## config.mk

```make
export PLATFORM = asap7
export DESIGN_NAME = servo_cmd_decoder
export DESIGN_NICKNAME = d
export VERILOG_FILES = /design/src/rtl/servo_cmd_decoder.sv
export SDC_FILE = /design/constraint.sdc
export NUM_CORES = 1
export LEC_CHECK = 0
export BUFFER_PORTS_ARGS = -buffer_cell BUFx4_ASAP7_75t_R
export CORE_MARGIN = 1.2
export CORE_UTILIZATION = 55
export CORNER = TC
export CTS_CLUSTER_DIAMETER = 25
export DETAILED_ROUTE_END_ITERATION = 6
export GPL_TIMING_DRIVEN = 0
export PLACE_DENSITY_LB_ADDON = 0.2
export SLEW_MARGIN = 10
export SYNTH_ARGS = -nofsm -noshare
export SYNTH_HDL_FRONTEND = slang
export SYNTH_SLANG_ARGS = --single-unit
export TNS_END_PERCENT = 10
```

## constraint.sdc

```tcl
# times in ps, capacitances in fF
create_clock -name i_clock -period 575 [get_ports i_clock]
set_input_delay 115 -clock i_clock [delete_from_list [all_inputs] [get_ports i_clock]]
set_output_delay 115 -clock i_clock [all_outputs]
set_load 0.5 [all_outputs]
```

## src/rtl/servo_cmd_decoder.sv

```systemverilog
// Servo command decoder: assembles {index, pulse_hi, pulse_lo} SPI byte frames
// into clamped per-channel pulse widths, with timeout and deselect abort.
module servo_cmd_decoder #(
  parameter int unsigned NUM_CHANNELS  = 2,
  parameter int unsigned MIN_PULSE     = 500,
  parameter int unsigned MAX_PULSE     = 2500,
  parameter int unsigned DEFAULT_PULSE = 1500,
  parameter int unsigned TIMEOUT_CLKS  = 16000
) (
  input  logic                       i_clock,
  input  logic                       i_reset,
  input  logic                       i_byte_valid,
  input  logic [7:0]                 i_byte,
  input  logic                       i_select,
  output logic [16*NUM_CHANNELS-1:0] o_pulse,
  output logic [NUM_CHANNELS-1:0]    o_update,
  output logic                       o_frame_error,
  output logic [7:0]                 o_error_count,
  output logic                       o_busy
);

  localparam int unsigned CNT_W = $clog2(TIMEOUT_CLKS + 1);

  typedef enum logic [1:0] {IDLE, GET_HI, GET_LO, COMMIT} state_e;

  state_e                         state_q, state_d;
  logic [7:0]                     idx_q, idx_d;
  logic [15:0]                    val_q, val_d;
  logic [CNT_W-1:0]               tmo_q, tmo_d;
  logic [NUM_CHANNELS-1:0][15:0]  pulse_q, pulse_d;
  logic [NUM_CHANNELS-1:0]        update_q, update_d;
  logic                           ferr_q, ferr_d;
  logic [7:0]                     errcnt_q, errcnt_d;
  logic                           busy_q, busy_d;
  logic                           sel_meta_q, sel_sync_q, sel_prev_q;
  logic                           deselect_c;
  logic [15:0]                    clamped_c;

  assign deselect_c = sel_sync_q & ~sel_prev_q;

  assign clamped_c = (val_q < 16'(MIN_PULSE)) ? 16'(MIN_PULSE) :
                     (val_q > 16'(MAX_PULSE)) ? 16'(MAX_PULSE) : val_q;

  always_ff @(posedge i_clock) begin
    if (i_reset) begin
      state_q    <= IDLE;
      idx_q      <= '0;
      val_q      <= '0;
      tmo_q      <= '0;
      pulse_q    <= {NUM_CHANNELS{16'(DEFAULT_PULSE)}};
      update_q   <= '0;
      ferr_q     <= 1'b0;
      errcnt_q   <= '0;
      busy_q     <= 1'b0;
      sel_meta_q <= 1'b1;
      sel_sync_q <= 1'b1;
      sel_prev_q <= 1'b1;
    end else begin
      state_q    <= state_d;
      idx_q      <= idx_d;
      val_q      <= val_d;
      tmo_q      <= tmo_d;
      pulse_q    <= pulse_d;
      update_q   <= update_d;
      ferr_q     <= ferr_d;
      errcnt_q   <= errcnt_d;
      busy_q     <= busy_d;
      sel_meta_q <= i_select;
      sel_sync_q <= sel_meta_q;
      sel_prev_q <= sel_sync_q;
    end
  end

  // Frame assembly; a byte arriving on the timeout cycle still counts as on time.
  always_comb begin
    state_d  = state_q;
    idx_d    = idx_q;
    val_d    = val_q;
    tmo_d    = '0;
    pulse_d  = pulse_q;
    update_d = '0;
    ferr_d   = 1'b0;
    unique case (state_q)
      IDLE: begin
        if (i_byte_valid) begin
          idx_d   = i_byte;
          state_d = GET_HI;
        end
      end
      GET_HI: begin
        if (deselect_c) begin
          state_d = IDLE;
          ferr_d  = 1'b1;
        end else if (i_byte_valid) begin
          val_d[15:8] = i_byte;
          state_d     = GET_LO;
        end else if (tmo_q == CNT_W'(TIMEOUT_CLKS - 1)) begin
          state_d = IDLE;
          ferr_d  = 1'b1;
        end else begin
          tmo_d = tmo_q + CNT_W'(1);
        end
      end
      GET_LO: begin
        if (deselect_c) begin
          state_d = IDLE;
          ferr_d  = 1'b1;
        end else if (i_byte_valid) begin
          val_d[7:0] = i_byte;
          state_d    = COMMIT;
        end else if (tmo_q == CNT_W'(TIMEOUT_CLKS - 1)) begin
          state_d = IDLE;
          ferr_d  = 1'b1;
        end else begin
          tmo_d = tmo_q + CNT_W'(1);
        end
      end
      COMMIT: begin
        if (32'(idx_q) < NUM_CHANNELS) begin
          for (int unsigned k = 0; k < NUM_CHANNELS; k++) begin
            if (32'(idx_q) == k) begin
              pulse_d[k]  = clamped_c;
              update_d[k] = 1'b1;
            end
          end
        end else begin
          ferr_d = 1'b1;
        end
        if (i_byte_valid) begin
          idx_d   = i_byte;
          state_d = GET_HI;
        end else begin
          state_d = IDLE;
        end
      end
      default: state_d = IDLE;
    endcase
    errcnt_d = (ferr_d && errcnt_q != 8'hFF) ? errcnt_q + 8'd1 : errcnt_q;
    busy_d   = (state_d == GET_HI) || (state_d == GET_LO);
  end

  assign o_pulse       = pulse_q;
  assign o_update      = update_q;
  assign o_frame_error = ferr_q;
  assign o_error_count = errcnt_q;
  assign o_busy        = busy_q;

endmodule

```

## asap7_excerpts/config.mk

```make
# Excerpt of asap7/config.mk
# A value set with ?= is a default, which the design's own settings replace.
export DONT_USE_CELLS          = *x1p*_ASAP7* *xp*_ASAP7*
export DONT_USE_CELLS          += SDF* ICG*
export PLACE_DENSITY ?= 0.60
export MIN_ROUTING_LAYER       ?= M2
export MIN_CLK_ROUTING_LAYER   ?= M4
export MAX_ROUTING_LAYER       ?= M7
```

## asap7_excerpts/tech.lef

```lef
# Excerpt of asap7/lef/asap7_tech_1x_201209.lef
LAYER M1
  TYPE ROUTING ;
  DIRECTION VERTICAL ;
  PITCH 0.036 ;
  WIDTH 0.018 ;
END M1
LAYER M2
  TYPE ROUTING ;
  DIRECTION HORIZONTAL ;
  WIDTH 0.018 ;
  PITCH 0.045 0.036 ;
END M2
LAYER M3
  TYPE ROUTING ;
  DIRECTION VERTICAL ;
  PITCH 0.036 ;
  WIDTH 0.018 ;
END M3
LAYER M4
  TYPE ROUTING ;
  DIRECTION HORIZONTAL ;
  PITCH 0.048 ;
  WIDTH 0.024 ;
END M4
LAYER M5
  TYPE ROUTING ;
  DIRECTION VERTICAL ;
  PITCH 0.048 ;
  WIDTH 0.024 ;
END M5
LAYER M6
  TYPE ROUTING ;
  DIRECTION HORIZONTAL ;
  PITCH 0.064 ;
  WIDTH 0.032 ;
END M6
LAYER M7
  TYPE ROUTING ;
  DIRECTION VERTICAL ;
  PITCH 0.064 ;
  WIDTH 0.032 ;
  TYPE ROUTING ;
  DIRECTION VERTICAL ;
END M7
# Excerpt of asap7/lef/asap7sc7p5t_28_R_1x_220121a.lef
SITE asap7sc7p5t
  CLASS CORE ;
  SIZE 0.054 BY 0.270 ;
END asap7sc7p5t
```

## asap7_excerpts/setRC.tcl

```tcl
# Excerpt of asap7/setRC.tcl
# Resistance in kohm and capacitance in fF, per um of wire. Final timing uses extracted values instead.
set_layer_rc -layer M2 -resistance 4.62311E-02 -capacitance 1.84542E-01
set_layer_rc -layer M3 -resistance 3.63251E-02 -capacitance 1.53955E-01
set_layer_rc -layer M4 -resistance 2.03083E-02 -capacitance 1.89434E-01
set_layer_rc -layer M5 -resistance 1.93005E-02 -capacitance 1.71593E-01
set_layer_rc -layer M6 -resistance 1.18619E-02 -capacitance 1.76146E-01
set_layer_rc -layer M7 -resistance 1.25311E-02 -capacitance 1.47030E-01
set_wire_rc -signal -resistance 3.23151E-02 -capacitance 1.73323E-01
set_wire_rc -clock -resistance 5.13971E-02 -capacitance 1.44549E-01
```

## asap7_excerpts/cells.lib

```liberty
/* Parts of the Liberty data used for synthesis and timing (excerpt, values as in the source). It
   holds, for a selection of cell families, the type with the most instances after synthesis (run
   1). Some cells of the worst setup path after synthesis (run 1) are included. Delay tables are
   given for some arcs of that path, cut to the rows and columns near its slews and loads. Where
   several tables fit an arc's edges, the slowest sets its delay; tables that set no delay on this
   path are left out. Further tables are examples, with their first few index points only. Units and
   nominal conditions, the same in each file, are given once. Other cells, attributes and tables are
   omitted. */
/* asap7/lib/NLDM/asap7sc7p5t_INVBUF_RVT_TT_nldm_220122.lib.gz */
library (asap7sc7p5t_INVBUF_RVT_TT_nldm_211120) {
  delay_model : table_lookup;
  capacitive_load_unit (1,ff);
  leakage_power_unit : "1pW";
  time_unit : "1ps";
  voltage_unit : "1V";
  input_threshold_pct_fall : 50;
  input_threshold_pct_rise : 50;
  nom_temperature : 25;
  nom_voltage : 0.7;
  output_threshold_pct_fall : 50;
  output_threshold_pct_rise : 50;
  slew_lower_threshold_pct_fall : 10;
  slew_lower_threshold_pct_rise : 10;
  slew_upper_threshold_pct_fall : 90;
  slew_upper_threshold_pct_rise : 90;
  operating_conditions (PVT_0P7V_25C) {
    process : 1;
    temperature : 25;
    voltage : 0.7;
  }
  lu_table_template (delay_template_7x7_x1) {
    variable_1 : input_net_transition;
    variable_2 : total_output_net_capacitance;
  }
  cell (BUFx6f_ASAP7_75t_R) {
    area : 0.1458;
    pin (Y) {
      direction : output;
      function : "A";
      timing () {
        related_pin : "A";
        timing_sense : positive_unate;
        timing_type : combinational;
        cell_fall (delay_template_7x7_x1) {
          index_1 ("10, 20, 40");
          index_2 ("5.76, 11.52");
          values ( \
            "19.9362, 23.7036", \
            "23.4789, 27.2467", \
            "29.6023, 33.501" \
          );
        }
      }
    }
    pin (A) {
      direction : input;
      capacitance : 1.20287;
      rise_capacitance : 1.20169;
      fall_capacitance : 1.20287;
    }
  }
  cell (INVx1_ASAP7_75t_R) {
    area : 0.04374;
    leakage_power () {
      value : 51.1588;
    }
    pin (Y) {
      direction : output;
      function : "!A";
    }
    pin (A) {
      direction : input;
      capacitance : 0.619928;
      rise_capacitance : 0.619928;
      fall_capacitance : 0.619647;
    }
  }
}
/* asap7/lib/NLDM/asap7sc7p5t_SEQ_RVT_TT_nldm_220123.lib */
library (asap7sc7p5t_SEQ_RVT_TT_nldm_220123) {
  lu_table_template (delay_template_7x7) {
    variable_1 : input_net_transition;
    variable_2 : total_output_net_capacitance;
  }
  power_lut_template (passive_power_template_7x1) {
    variable_1 : input_transition_time;
  }
  cell (DFFHQNx1_ASAP7_75t_R) {
    area : 0.2916;
    leakage_power () {
      value : 229.737;
    }
    pin (QN) {
      direction : output;
      function : "IQN";
      timing () {
        related_pin : "CLK";
        timing_sense : non_unate;
        timing_type : rising_edge;
        cell_fall (delay_template_7x7) {
          index_1 ("5, 10");
          index_2 ("2.88, 5.76, 11.52");
          values ( \
            "58.9449, 71.3712, 92.0028", \
            "60.6831, 73.1098, 93.7363" \
          );
        }
      }
    }
    pin (CLK) {
      direction : input;
      capacitance : 0.474736;
      rise_capacitance : 0.474467;
      fall_capacitance : 0.474736;
      internal_power () {
        when : "(!D * !QN)";
        fall_power (passive_power_template_7x1) {
          index_1 ("5, 10");
          values ( \
            "0.573837, 0.570405" \
          );
        }
      }
    }
    pin (D) {
      direction : input;
      capacitance : 0.558822;
      rise_capacitance : 0.558822;
      fall_capacitance : 0.555706;
    }
    ff (IQN,IQNN) {
      clocked_on : "CLK";
      next_state : "!D";
    }
  }
}
/* asap7/lib/NLDM/asap7sc7p5t_SIMPLE_RVT_TT_nldm_211120.lib.gz */
library (asap7sc7p5t_SIMPLE_RVT_TT_nldm_211120) {
  lu_table_template (delay_template_7x7_x1) {
    variable_1 : input_net_transition;
    variable_2 : total_output_net_capacitance;
  }
  power_lut_template (power_template_7x7_x1) {
    variable_1 : input_transition_time;
    variable_2 : total_output_net_capacitance;
  }
  cell (AND2x4_ASAP7_75t_R) {
    area : 0.1458;
    pin (Y) {
      direction : output;
      function : "(A * B)";
      timing () {
        related_pin : "B";
        timing_sense : positive_unate;
        timing_type : combinational;
        cell_rise (delay_template_7x7_x1) {
          index_1 ("5, 10, 20, 40");
          index_2 ("2.88, 5.76, 11.52");
          values ( \
            "18.6756, 22.2682, 28.5449", \
            "20.1789, 23.7591, 30.0405", \
            "23.3771, 26.9482, 33.2286", \
            "28.2726, 31.9331, 38.3142" \
          );
        }
      }
    }
    pin (A) {
      direction : input;
      capacitance : 1.02282;
      rise_capacitance : 1.02282;
      fall_capacitance : 1.00014;
    }
    pin (B) {
      direction : input;
      capacitance : 0.986417;
      rise_capacitance : 0.98545;
      fall_capacitance : 0.986417;
    }
  }
  cell (NAND2x1_ASAP7_75t_R) {
    area : 0.08748;
    leakage_power () {
      value : 91.2355;
    }
    pin (Y) {
      direction : output;
      function : "(!A) + (!B)";
      internal_power () {
        related_pin : "B";
        rise_power (power_template_7x7_x1) {
          index_1 ("5, 10");
          index_2 ("0.72, 1.44, 2.88");
          values ( \
            "0.193895, 0.201608, 0.207855", \
            "0.186267, 0.19231, 0.1993" \
          );
        }
      }
    }
    pin (A) {
      direction : input;
      capacitance : 0.990183;
      rise_capacitance : 0.990183;
      fall_capacitance : 0.953971;
    }
    pin (B) {
      direction : input;
      capacitance : 0.990331;
      rise_capacitance : 0.988843;
      fall_capacitance : 0.990331;
    }
  }
  cell (OR3x1_ASAP7_75t_R) {
    area : 0.08748;
    pin (Y) {
      direction : output;
      function : "(A) + (B) + (C)";
      timing () {
        related_pin : "C";
        timing_sense : positive_unate;
        timing_type : combinational;
        cell_fall (delay_template_7x7_x1) {
          index_1 ("20, 40");
          index_2 ("0.72, 1.44, 2.88");
          values ( \
            "31.1625, 34.7543, 40.6799", \
            "34.8504, 38.4776, 44.4442" \
          );
        }
      }
    }
    pin (A) {
      direction : input;
      capacitance : 0.591509;
      rise_capacitance : 0.591509;
      fall_capacitance : 0.589412;
    }
    pin (B) {
      direction : input;
      capacitance : 0.553062;
      rise_capacitance : 0.541743;
      fall_capacitance : 0.553062;
    }
    pin (C) {
      direction : input;
      capacitance : 0.553348;
      rise_capacitance : 0.540973;
      fall_capacitance : 0.553348;
    }
  }
  cell (OR5x1_ASAP7_75t_R) {
    area : 0.11664;
    pin (Y) {
      direction : output;
      function : "(A) + (B) + (C) + (D) + (E)";
      timing () {
        related_pin : "A";
        timing_sense : positive_unate;
        timing_type : combinational;
        cell_fall (delay_template_7x7_x1) {
          index_1 ("10, 20, 40");
          index_2 ("0.72, 1.44, 2.88, 5.76");
          values ( \
            "37.5952, 42.1319, 49.4016, 61.2732", \
            "39.6662, 44.2094, 51.4692, 63.3391", \
            "45.0645, 49.4377, 56.6735, 68.7139" \
          );
        }
      }
      timing () {
        related_pin : "E";
        timing_sense : positive_unate;
        timing_type : combinational;
        cell_fall (delay_template_7x7_x1) {
          index_1 ("10, 20");
          index_2 ("2.88, 5.76");
          values ( \
            "58.3369, 70.1981", \
            "60.2208, 72.0801" \
          );
        }
      }
    }
    pin (A) {
      direction : input;
      capacitance : 0.516661;
      rise_capacitance : 0.516661;
      fall_capacitance : 0.515297;
    }
    pin (B) {
      direction : input;
      capacitance : 0.469667;
      rise_capacitance : 0.458156;
      fall_capacitance : 0.469667;
    }
    pin (C) {
      direction : input;
      capacitance : 0.468006;
      rise_capacitance : 0.456165;
      fall_capacitance : 0.468006;
    }
    pin (D) {
      direction : input;
      capacitance : 0.468636;
      rise_capacitance : 0.457041;
      fall_capacitance : 0.468636;
    }
    pin (E) {
      direction : input;
      capacitance : 0.505944;
      rise_capacitance : 0.493509;
      fall_capacitance : 0.505944;
    }
  }
  cell (XOR2x2_ASAP7_75t_R) {
    area : 0.16038;
    pin (Y) {
      direction : output;
      function : "(A * !B) + (!A * B)";
      timing () {
        related_pin : "B";
        timing_sense : negative_unate;
        timing_type : combinational;
        when : "A";
        cell_rise (delay_template_7x7_x1) {
          index_1 ("10, 20");
          index_2 ("1.44, 2.88, 5.76");
          values ( \
            "34.2749, 38.0655, 44.5554", \
            "37.7394, 41.5295, 48.0387" \
          );
        }
      }
    }
    pin (A) {
      direction : input;
      capacitance : 0.920837;
      rise_capacitance : 0.839147;
      fall_capacitance : 0.920837;
    }
    pin (B) {
      direction : input;
      capacitance : 0.972031;
      rise_capacitance : 0.972031;
      fall_capacitance : 0.964337;
    }
  }
}
```

# [Cells and area after synthesis (run 1), for the excerpt's cell types]
[synth_cells_by_type] cell_type="DFFHQNx1" count=79 area_um2=23.036
[synth_cells_by_type] cell_type="INVx1" count=55 area_um2=2.406
[synth_cells_by_type] cell_type="NAND2x1" count=41 area_um2=3.587
[synth_cells_by_type] cell_type="OR3x1" count=28 area_um2=2.449
[synth_cells_by_type] cell_type="XOR2x2" count=3 area_um2=0.481
[synth_cells_by_type] cell_type="OR5x1" count=3 area_um2=0.350
[synth_cells_by_type] cell_type="AND2x4" count=1 area_um2=0.146
[synth_cells_by_type] cell_type="BUFx6f" count=1 area_um2=0.146
[synth_cells_by_type] cell_type="types not in the excerpt (21)" count=182 area_um2=17.817
[synth_cells_by_type] cell_type="total" count=393 area_um2=50.418

# [Cell delays on the worst setup path before layout (run 1)]
# Ideal clock, no wire load.
[synth_launch] path_type="reg2reg" launch_clock_arrival_ps=0.0
[synth_arcs] cell_type="DFFHQNx1" pins="CLK->QN" edges="rise->fall" in_slew_ps=0.0 fanout=5 load_fF=3.59 arc_delay_ps=60.3
[synth_arcs] cell_type="OR5x1" pins="A->Y" edges="fall->fall" in_slew_ps=39.5 fanout=4 load_fF=2.65 arc_delay_ps=55.4
[synth_arcs] cell_type="OR3x1" pins="C->Y" edges="fall->fall" in_slew_ps=30.1 fanout=1 load_fF=1.20 arc_delay_ps=35.4
[synth_arcs] cell_type="BUFx6f" pins="A->Y" edges="fall->fall" in_slew_ps=15.5 fanout=9 load_fF=6.02 arc_delay_ps=22.1
[synth_arcs] cell_type="OR5x1" pins="E->Y" edges="fall->fall" in_slew_ps=11.6 fanout=4 load_fF=3.01 arc_delay_ps=59.2
[synth_arcs] cell_type="OR3x1" pins="C->Y" edges="fall->fall" in_slew_ps=32.4 fanout=2 load_fF=1.51 arc_delay_ps=37.3
[synth_arcs] cell_type="XOR2x2" pins="B->Y" edges="fall->rise" in_slew_ps=17.7 fanout=1 load_fF=0.99 arc_delay_ps=35.8
[synth_arcs] cell_type="AND2x4" pins="B->Y" edges="rise->rise" in_slew_ps=10.9 fanout=1 load_fF=0.56 arc_delay_ps=17.6
[synth_capture] arrival_ps=323.0 required_ps=560.1 setup_slack_ps=237.0

==> impl_metrics.json, run 1 <==
{
  "fp.dieArea_sq_um": 143,
  "clk_pin_slew_worst_paths_ps": 37,
  "drt.antenna.violating_nets": 0,
  "synth-adder-area-share": 0,
  "cpMaxStageDelayCell": "DFFHQNx1_ASAP7_75t_R",
  "largest_family_of_logic_cells_by_synthesized_area": "simple AND/OR/NAND/NOR gates",
  "diodes_inserted": 0,
  "worstSkewPairLatency_ps": 64,
  "wl_m3_um": 382,
  "relative_max_transition_margin": 0.794,
  "sum_of_routed_wire_segments_on_m2_um": 388,
  "final_cell_count_no_fill": 530,
  "areaGrowthSynthToFinish_pct": 17.3,
  "synth_compound_area_frac": 0.191,
  "timing.fmax_mhz": 2800,
  "avgSynthCellArea_sq_um": 0.128,
  "status": "finished, final reports clean",
  "drt-vias-per-instance": 6.58,
  "critical-path-top-delay-family": "simple AND/OR/NAND/NOR gates",
  "cpPeakStageDelay_ps": 73,
  "finalHoldViolCount": 0,
  "post-cts-setup-buffers": 0,
  "grt_remaining_overflow": 0,
  "finalSetupViolations": 0,
  "layout.filler_cells": 486,
  "synth_cells": 393,
  "slew_viol_final": 0,
  "cellPowerDensity_nw_per_um2": 5260,
  "critical_path.startpoint_type": "flop",
  "initial_utilization": 0.578,
  "timing.critical_path.buf_inv": 1,
  "nature_of_the_critical_path_endpoint": "flop",
  "m4_wirelength_um": 74,
  "grt_first_pass_wirelength_um": 1480,
  "numClockSinks": 79,
  "synth.top_cells.by_area": "DFFHQNx1_ASAP7_75t_R, OA211x2_ASAP7_75t_R, NAND2x1_ASAP7_75t_R",
  "clock_tree.root_cell": "BUFx2_ASAP7_75t_R",
  "asyncSetResetFlopFracSynth": 0,
  "gpl.final_weighted_congestion": 0.542,
  "placed_cells": 515,
  "number_of_cell_rows": 34,
  "setup-tns-final_ps": 0,
  "timing.critical_path.arrival_ps": 413,
  "top_count_cell_post_synth": "DFFHQNx1_ASAP7_75t_R",
  "min-delay-path-class": "flop to flop",
  "synth_largest_area_cell": "DFFHQNx1_ASAP7_75t_R",
  "final_nets": 470,
  "synth.cell_area_sq_um": 50.4,
  "dp_hpwl_um": 674,
  "drive_above_1_share": 0.327,
  "drt-pass1-iter-count": 2,
  "multiInputGateArea_sq_um": 22.7,
  "criticalPathCategory": "flop to flop",
  "die-height_um": 12.0,
  "cts-hold-fix-buffers": 0,
  "cts-buffers-inserted": 9,
  "rsz0062_at_grt": "false",
  "drt-total-wl_um": 874,
  "core_sq_um": 87.2,
  "synthDistinctLibCells": 29,
  "gr-usage-all-layers": 0.0755,
  "cap_viol_max_count": 0,
  "tightestPinTransition_ps": 65.8,
  "final-seq-area_sq_um": 23.0,
  "ir_worst_vdd_uv": 1550,
  "cts.htree.levels": 3,
  "post_layout_minimum_cycle_time_ps": 357,
  "ys.warnings.count": 1,
  "route.vias.total": 3486,
  "post_cts.resized_instances": 0,
  "final_period_utilization": 0.620,
  "sequential_cell_area_fraction_in_the_yosys_report": 0.457,
  "area_fraction_in_and_or_nand_and_nor_cells_after_synthesis": 0.239,
  "synth_xor_xnor_area_share": 0.0191,
  "fin_worst_skew_ps": 6.40,
  "worstPathMaxFanout": 9,
  "synth.top_cells.by_count": "DFFHQNx1_ASAP7_75t_R, INVx1_ASAP7_75t_R, NAND2x1_ASAP7_75t_R, AO21x1_ASAP7_75t_R, OA211x2_ASAP7_75t_R",
  "critical_path.cell_chain": "OR5x1 -> OR3x1 -> BUFx6f -> OR5x1 -> OR3x1 -> XOR2x2 -> AND2x4",
  "grt_max_degree": 13,
  "grt_pass1_vias": 3248,
  "worstPathRequired_ps": 631,
  "cts_tree": "done",
  "yosys_most_used_dff": "DFFHQNx1_ASAP7_75t_R",
  "synthDominantCellAreaShare": 0.457,
  "number_of_storage_elements_in_the_synthesis_netlist": 79,
  "static-leakage-power_nw": 58.0,
  "routed_length_per_instance_um": 1.65,
  "clock_tree.buffer_depth": 2,
  "die_x_um": 12.0,
  "port-buffer-count": 47,
  "drtIter0Drc": 154,
  "top_level_ports": 56,
  "post-route-drc-count": 0
}
layout by cell type (no fill, tap or decap), drive strengths merged:
cell | synthesis | routed
AND4 | 3 | 3
OR3 | 28 | 28
AO221 | 2 | 2
AND2 | 11 | 11
AND5 | 2 | 2
OA222 | 1 | 1
OA211 | 31 | 31
AO21 | 34 | 34
INV | 55 | 56
AOI21 | 8 | 8
AND3 | 24 | 24
AOI22 | 1 | 1
XOR2 | 3 | 3
OR2 | 6 | 6
DFFHQN | 79 | 79
OR4 | 8 | 8
OR5 | 3 | 3
TIELO | 1 | 8
OA22 | 1 | 1
OAI21 | 6 | 6
NOR2 | 6 | 6
NAND2 | 41 | 41
NOR3 | 1 | 1
BUF | 30 | 91
XNOR2 | 3 | 3
AOI211 | 2 | 2
OA21 | 3 | 3
state kept, by name, indices dropped and copies added (netlist names):
name and cells:
o_pulse 24, o_update 2, o_frame_error 1, tmo_q 14
idx_q 8, o_busy 1, sel_meta_q 1, state_q 2
sel_prev_q 1, o_error_count 8, val_q 16, sel_sync_q 1
path summary, 6_finish.rpt:
check,slack (ps),to,start,cells past startpoint
max reg2reg,218,tmo_q[13]$_SDFF_PP0_,tmo_q[0]$_SDFF_PP0_,7
min reg2reg,45,sel_sync_q$_SDFF_PP1_,sel_meta_q$_SDFF_PP1_,1
max,218,tmo_q[13]$_SDFF_PP0_,tmo_q[0]$_SDFF_PP0_,7
min,45,sel_sync_q$_SDFF_PP1_,sel_meta_q$_SDFF_PP1_,1
cell families (layout without fill, tap and decap cells):
group	count (synthesis)	after routing
AOI/OAI and AO/OA	89	89
buffers and inverters	85	147
xor gates and xnor gates	6	6
DFF	79	79
other	1	8
and+or+nand+nor	133	133
per-layer routing:
| metal | vias up | part of all wire | GRT usage |
|---|---|---|---|
| M6 | 0 | 0 | 0 |
| M5 | 0 | 0.032 | 0.0258 |
| M4 | 35 | 0.085 | 0.0201 |
| M2 | 1811 | 0.44 | 0.192 |
| M1 | 1438 | - | - |
| M3 | 202 | 0.44 | 0.132 |
| M7 | - | 0 | 0 |
per-stage QoR:
step / hold slack, ps / util / cell area, sq um / setup slack (ps) / power, mW
after CTS: 46.2 / 0.678 / 59.1 / 219 / 0.311
after detailed placement: 47.7 / 0.659 / 57.5 / 222 / 0.218
after global routing: 47.6 / 0.678 / 59.1 / 209 / 0.318
after floorplan: 45.7 / - / 50.7 / 237 / 0.210
after global placement: 47.4 / 0.659 / 57.5 / 227 / 0.218
final: 45.5 / 0.678 / 59.1 / 218 / 0.311
power breakdown:
group	total, mW	switching [mW]	internal [mW]
logic	0.0393	0.0213	0.0179
registers	0.172	0.00386	0.168
clock network	0.0999	0.0529	0.0471
final cells by class:
class | instances | share of cell area
sequential | 79 | 0.390
tap | 68 | 0.0335
buffer | 30 | 0.0382
multi-input combinational | 228 | 0.383
inverter | 55 | 0.0407
clock buffer | 14 | 0.0261
tie | 8 | 0.00592
timing repair buffer | 47 | 0.0811
clock inverter | 1 | 0.00123
No activity file was read; power rests on OpenSTA's default activity.
==> run 2: changes to the inputs <==
Settings changed: CORE_UTILIZATION 55 to 52.
Clock period 575 ps to 309 ps, I/O delays scaled along.
==> run 2 against run 1 <==
Effect of this change:
- the run now ends with negative setup slack unresolved
- sequential power increased by 85%
- routed wire length increased by 5.7%
- via count increased by 2.4%
- combinational power increased by 98%
- fmax increased by 15%
- worst setup slack got worse by 220 ps
- largest power group unchanged
- highest routed layer unchanged
==> impl_metrics.json, run 2 (same netlist as run 1, synthesis figures left out) <==
{
  "status": "finished with violations",
  "failed_checks": "negative setup slack",
  "post_layout_minimum_cycle_time_ps": 310,
  "ir_worst_vdd_uv": 2790,
  "gpl.final_weighted_congestion": 0.555,
  "gr-usage-all-layers": 0.0771,
  "critical-path-top-delay-family": "simple AND/OR/NAND/NOR gates",
  "fin_worst_skew_ps": 6.51,
  "finalWorstSetupSlack_ps": -0.927,
  "top_level_ports": 56,
  "layout.cells.most_common": "DFFHQNx1_ASAP7_75t_R",
  "clk_pin_slew_worst_paths_ps": 38,
  "min-delay-path-class": "input pin to flop",
  "cellPowerDensity_nw_per_um2": 9050,
  "finalSetupViolations": 1,
  "grt_first_pass_wirelength_um": 1510,
  "die-height_um": 12.2,
  "timing.critical_path.buf_inv": 1,
  "drt-pass1-iter-count": 4,
  "cts_tree": "done",
  "drt-total-wl_um": 924,
  "areaGrowthSynthToFinish_pct": 19.5,
  "cts-buffers-inserted": 9,
  "relative_max_transition_margin": 0.803,
  "final_cell_count_no_fill": 548,
  "fp.dieArea_sq_um": 150,
  "totalPowerFinal_mw": 0.545,
  "drt-vias-per-instance": 6.52,
  "clock_tree.buffer_depth": 2,
  "numClockSinks": 79,
  "routed_length_per_instance_um": 1.69,
  "final_nets": 486,
  "drt.antenna.violating_nets": 0,
  "timing.fmax_mhz": 3230,
  "cpMaxStageDelayCell": "DFFHQNx1_ASAP7_75t_R",
  "clock_tree.root_cell": "BUFx2_ASAP7_75t_R",
  "critical_path.startpoint_type": "flop",
  "criticalPathCategory": "flop to flop",
  "worstSkewPairLatency_ps": 65,
  "hold_slack_ps": 20.8,
  "grt_remaining_overflow": 0,
  "static-leakage-power_nw": 60.5,
  "placed_cells": 517,
  "cap_viol_max_count": 0,
  "drtIter0Drc": 139,
  "initial_utilization": 0.546,
  "post-route-drc-count": 0,
  "slew_viol_final": 0,
  "cpPeakStageDelay_ps": 64,
  "finalHoldViolCount": 0,
  "port-buffer-count": 47,
  "grt_max_degree": 13,
  "diodes_inserted": 0,
  "dp_hpwl_um": 684,
  "die_x_um": 12.2,
  "critical_path.cell_chain": "OR5x1 -> OR3x1 -> BUFx6f -> OR5x1 -> OR3x1 -> XOR2x2 -> AND2x4",
  "core_sq_um": 92.4,
  "rsz0062_at_grt": "true",
  "layout_common_cells": "DFFHQNx1_ASAP7_75t_R, INVx1_ASAP7_75t_R, BUFx4_ASAP7_75t_R",
  "tightestPinTransition_ps": 63.0,
  "nature_of_the_critical_path_endpoint": "flop",
  "route.vias.total": 3571,
  "setup-tns-final_ps": -0.927,
  "number_of_cell_rows": 35,
  "largest_register_ff_count": 24,
  "worstPathMaxFanout": 7,
  "timing.critical_path.arrival_ps": 363,
  "grt_pass1_vias": 3250,
  "final_period_utilization": 1.00,
  "drive_above_1_share": 0.351,
  "cts.htree.levels": 3,
  "worstPathRequired_ps": 362
}
==> run 2: cell types whose count changed in the layout (fill, tap and decap cells not counted), sizes merged <==
cell,delta
INV,+2
BUF,+14
==> run 2: report_power, final <==
part	internal, mW	total [mW]	switching [mW]
registers	0.312	0.319	0.00656
logic	0.0362	0.0778	0.0415
clock network	0.0480	0.148	0.100
total	0.397	0.545	0.148
==> run 2: metal layers <==
layer | part of all wire | GRT usage | routed length [um]
M2 | 0.43 | 0.186 | 396
M3 | 0.44 | 0.139 | 403
M4 | 0.10 | 0.0237 | 92
M5 | 0.034 | 0.0293 | 31
M6 | 0 | 0 | 0
M7 | 0 | 0 | 0
==> run 2: worst register-to-register path, stage delays in order (launching register included) <==
cell	delay, ps
DFFHQNx1_ASAP7_75t_R	64
OR5x1_ASAP7_75t_R	47
OR3x1_ASAP7_75t_R	33
BUFx6f_ASAP7_75t_R	21
OR5x1_ASAP7_75t_R	44
OR3x1_ASAP7_75t_R	35
XOR2x2_ASAP7_75t_R	36
AND2x4_ASAP7_75t_R	18
==> run 2: worst paths after layout <==
path	depth (start not counted)	startpoint	slack (ps)	endpoint
setup reg to reg	7	tmo_q[3]$_SDFF_PP0_	-0.9	tmo_q[13]$_SDFF_PP0_
setup / recovery	7	tmo_q[3]$_SDFF_PP0_	-0.9	tmo_q[13]$_SDFF_PP0_
hold / removal	2	i_select	21	sel_meta_q$_SDFF_PP1_
hold reg to reg	1	sel_meta_q$_SDFF_PP1_	46	sel_sync_q$_SDFF_PP1_
==> run 2: stage by stage <==
step | utilization | worst slack, ps | cell area [sq um]
after global routing | 0.652 | -4.74 | 60.2
after floorplan | - | -29.0 | 50.7
final | 0.652 | -0.927 | 60.2
after global placement | 0.623 | -38.7 | 57.6
after CTS | 0.644 | -4.65 | 59.5
after detailed placement | 0.623 | -42.4 | 57.6
==> run 2: area by class of cell <==
class	instances	area, sq um
clock buffers	12	0.962
plain buffers	30	2.33
multi-input cells	228	22.7
repair buffers	63	6.20
fillers	491	32.1
tie cells	8	0.350
well taps	70	2.04
flip-flops and latches	79	23.0
clock inverters	3	0.219
inverters	55	2.41
==> run 2: timing repair <==
action / CTS / global route
pin swaps: 5 / 4
hold buffers: 0 / 0
gates resized for setup: 1 / 2
setup endpoints to repair: 26 / 10
setup buffers: 8 / 8
==> run 3: changes to the inputs <==
Settings changed: ABC_AREA set to 1.
==> run 3 against run 2 <==
Effect of this change:
- the run now ends clean
- combinational power down 7.1%
- non-clock buffer count down 24
- critical path depth up 1
- final area up 9.4%
- power up 11%
- final cell count up 7.8%
- synthesized area up 12%
- fmax up 9.3%
- sequential cell count unchanged
- hold slack worse by 2.7 ps
- largest cell class is now multi-input combinational cells
- highest routed layer unchanged
==> impl_metrics.json, run 3 <==
{
  "status": "finished, final reports clean",
  "cts-hold-fix-buffers": 0,
  "post_cts.resized_instances": 0,
  "crit-reg2reg-capture": "o_error_count[3]$_SDFFE_PP0P_",
  "ir_worst_vdd_uv": 5690,
  "synthDominantCellAreaShare": 0.407,
  "finalSetupViolations": 0,
  "die_x_um": 12.8,
  "avgSynthCellArea_sq_um": 0.127,
  "finalWorstSetupSlack_ps": 25.5,
  "final_period_utilization": 0.917,
  "worstSetupPathDepth": 8,
  "asyncSetResetFlopFracSynth": 0,
  "final_nets": 522,
  "min-delay-path-class": "input pin to flop",
  "number_of_cell_rows": 38,
  "gr-usage-all-layers": 0.0720,
  "worstPathMaxFanout": 7,
  "post_layout_minimum_cycle_time_ps": 283,
  "worstPathRequired_ps": 360,
  "largest_register_ff_count": 24,
  "finalHoldViolCount": 0,
  "sequential_cell_area_fraction_in_the_yosys_report": 0.407,
  "criticalPathCategory": "flop to flop",
  "yosys_most_used_dff": "DFFHQNx1_ASAP7_75t_R",
  "nature_of_the_critical_path_endpoint": "flop",
  "areaGrowthSynthToFinish_pct": 16.5,
  "post-route-drc-count": 0,
  "placed_cells": 575,
  "static-leakage-power_nw": 65.3,
  "top_level_ports": 56,
  "post-cts-setup-buffers": 0,
  "gpl.final_weighted_congestion": 0.537,
  "grt.m3_usage": 0.140,
  "layout_common_cells": "INVx1_ASAP7_75t_R, DFFHQNx1_ASAP7_75t_R, NAND2x1_ASAP7_75t_R",
  "grt_remaining_overflow": 0,
  "numClockSinks": 79,
  "grt_pass1_vias": 3531,
  "drt-total-wl_um": 926,
  "drive_above_1_share": 0.379,
  "worstRegToRegCells": 8,
  "synth_cells": 445,
  "pre_cts_slack_ps": 25.2,
  "grtUsagem4": 0.0227,
  "cpPeakStageDelay_ps": 78,
  "synth_largest_area_cell": "DFFHQNx1_ASAP7_75t_R",
  "tightestPinTransition_ps": 80.3,
  "drt.antenna.violating_nets": 0,
  "cts.htree.levels": 3,
  "number_of_storage_elements_in_the_synthesis_netlist": 79,
  "worst_path_most_repeated_cell": "AOI21x1_ASAP7_75t_R",
  "fp.dieArea_sq_um": 165,
  "slew_viol_final": 0,
  "rrSetupSlack_ps": 26,
  "cts_tree": "done",
  "synth.top_cells.by_area": "DFFHQNx1_ASAP7_75t_R, NAND2x1_ASAP7_75t_R, INVx1_ASAP7_75t_R",
  "synthDistinctLibCells": 36,
  "layout.cells.most_common": "INVx1_ASAP7_75t_R",
  "timing.critical_path.buf_inv": 0,
  "cellPowerDensity_nw_per_um2": 9210,
  "ys.warnings.count": 1,
  "cap_viol_max_count": 0,
  "timing.critical_path.arrival_ps": 334,
  "worstSkewPairLatency_ps": 67,
  "totalPowerFinal_mw": 0.607,
  "drt-pass1-iter-count": 4,
  "cpMaxStageDelayCell": "DFFHQNx1_ASAP7_75t_R",
  "final_cell_count_no_fill": 591,
  "relative_max_transition_margin": 0.749,
  "grt_first_pass_wirelength_um": 1560,
  "clock_tree.buffer_depth": 2,
  "grt_most_used_layer": "M2",
  "routed_length_per_instance_um": 1.57,
  "die-height_um": 12.8,
  "critical_path.cell_chain": "NOR2x2 -> NAND3x2 -> NOR3x2 -> NAND2x2 -> NOR2x1 -> AOI21x1 -> NAND2x1 -> AOI21x1",
  "final-seq-area_sq_um": 23.0,
  "rsz0062_at_grt": "false",
  "fin_worst_skew_ps": 6.48,
  "top_count_cell_post_synth": "INVx1_ASAP7_75t_R",
  "setup-tns-final_ps": 0,
  "worst_setup_path_startpoint": "o_error_count[0]$_SDFFE_PP0P_",
  "critical-path-top-delay-family": "simple AND/OR/NAND/NOR gates",
  "initial_utilization": 0.532,
  "cts-buffers-inserted": 9,
  "synth.cell_area_sq_um": 56.6,
  "drt-vias-per-instance": 6.02,
  "critical_path.startpoint_type": "flop",
  "core_sq_um": 106,
  "route.vias.total": 3556,
  "timing.fmax_mhz": 3530,
  "drtIter0Drc": 65,
  "diodes_inserted": 0,
  "dp_hpwl_um": 716,
  "synth.top_cells.by_count": "INVx1_ASAP7_75t_R, DFFHQNx1_ASAP7_75t_R, NAND2x1_ASAP7_75t_R, OA21x2_ASAP7_75t_R, AOI21x1_ASAP7_75t_R",
  "multiInputGateArea_sq_um": 27.5,
  "port-buffer-count": 47,
  "grt_util_m2": 0.160,
  "worst_setup_path_endpoint": "o_error_count[3]$_SDFFE_PP0P_",
  "clk_pin_slew_worst_paths_ps": 40,
  "layout.filler_cells": 606,
  "reg2reg_from": "o_error_count[0]$_SDFFE_PP0P_",
  "grt_max_degree": 14,
  "clock_tree.root_cell": "BUFx2_ASAP7_75t_R"
}
==> run 3: cell count changes after synthesis, sizes merged, moves of 6 or more <==
| cell | change |
|---|---|
| OR3 | -24 |
| OR4 | -6 |
| AND2 | +9 |
| OAI21 | +14 |
| AO21 | -21 |
| BUF | -8 |
| OA211 | -15 |
| INV | +35 |
| OA21 | +29 |
| NAND2 | +15 |
| AOI21 | +18 |
| NOR2 | +22 |
| AND3 | -15 |
==> run 3: layout make-up <==
class	instances	area share
plain buffers	22	0.0292
well taps	76	0.0336
clock buffers	14	0.0279
inverters	90	0.0617
flip-flops and latches	79	0.349
repair buffers	47	0.0728
clock inverters	2	0.00265
multi-input cells	253	0.417
tie cells	8	0.00531
==> run 3: metal layers <==
layer,up-vias,share of wire,wire [um]
M6,0,0,0
M2,1861,0.42,390
M5,0,0.041,38
M7,-,0,0
M3,146,0.47,432
M4,39,0.070,65
M1,1510,-,-
==> run 3: how the worst min path moves through the flow <==
stage                     slack (ps)  cells past startpoint             startpoint               endpoint
after floorplan                   46                      1  sel_meta_q$_SDFF_PP1_  sel_sync_q$_SDFF_PP1_
after global placement            46                      1  sel_meta_q$_SDFF_PP1_  sel_sync_q$_SDFF_PP1_
after detailed placement          46                      1  sel_meta_q$_SDFF_PP1_  sel_sync_q$_SDFF_PP1_
after CTS                         16                      2               i_select  sel_meta_q$_SDFF_PP1_
after global routing              12                      2              i_byte[7]  val_q[7]$_SDFFE_PP0P_
final                             18                      2               i_select  sel_meta_q$_SDFF_PP1_
==> run 3: kinds of logic after synthesis <==
| kind of cell | Yosys count | share of synthesized area |
|---|---|---|
| compound gates | 110 | 0.214 |
| flops | 79 | 0.407 |
| simple gates | 135 | 0.250 |
| buf+inv | 112 | 0.106 |
| xor+xnor | 8 | 0.0227 |
| other cells | 1 | 0.000773 |
==> run 3: power breakdown <==
| part | internal, mW | switching [mW] |
|---|---|---|
| clock | 0.111 | 0.109 |
| combinational | 0.0320 | 0.0403 |
| sequential | 0.310 | 0.00465 |
| total | 0.453 | 0.154 |
==> run 3: through the flow <==
step                hold WS (ps)  cell area [sq um]  utilization
floorplan                   45.7               56.9            -
global placement            46.0               63.9        0.601
detailed placement          46.5               63.9        0.601
CTS                         16.1               65.9        0.620
global route                12.4               65.9        0.620
finish                      18.1               65.9        0.620
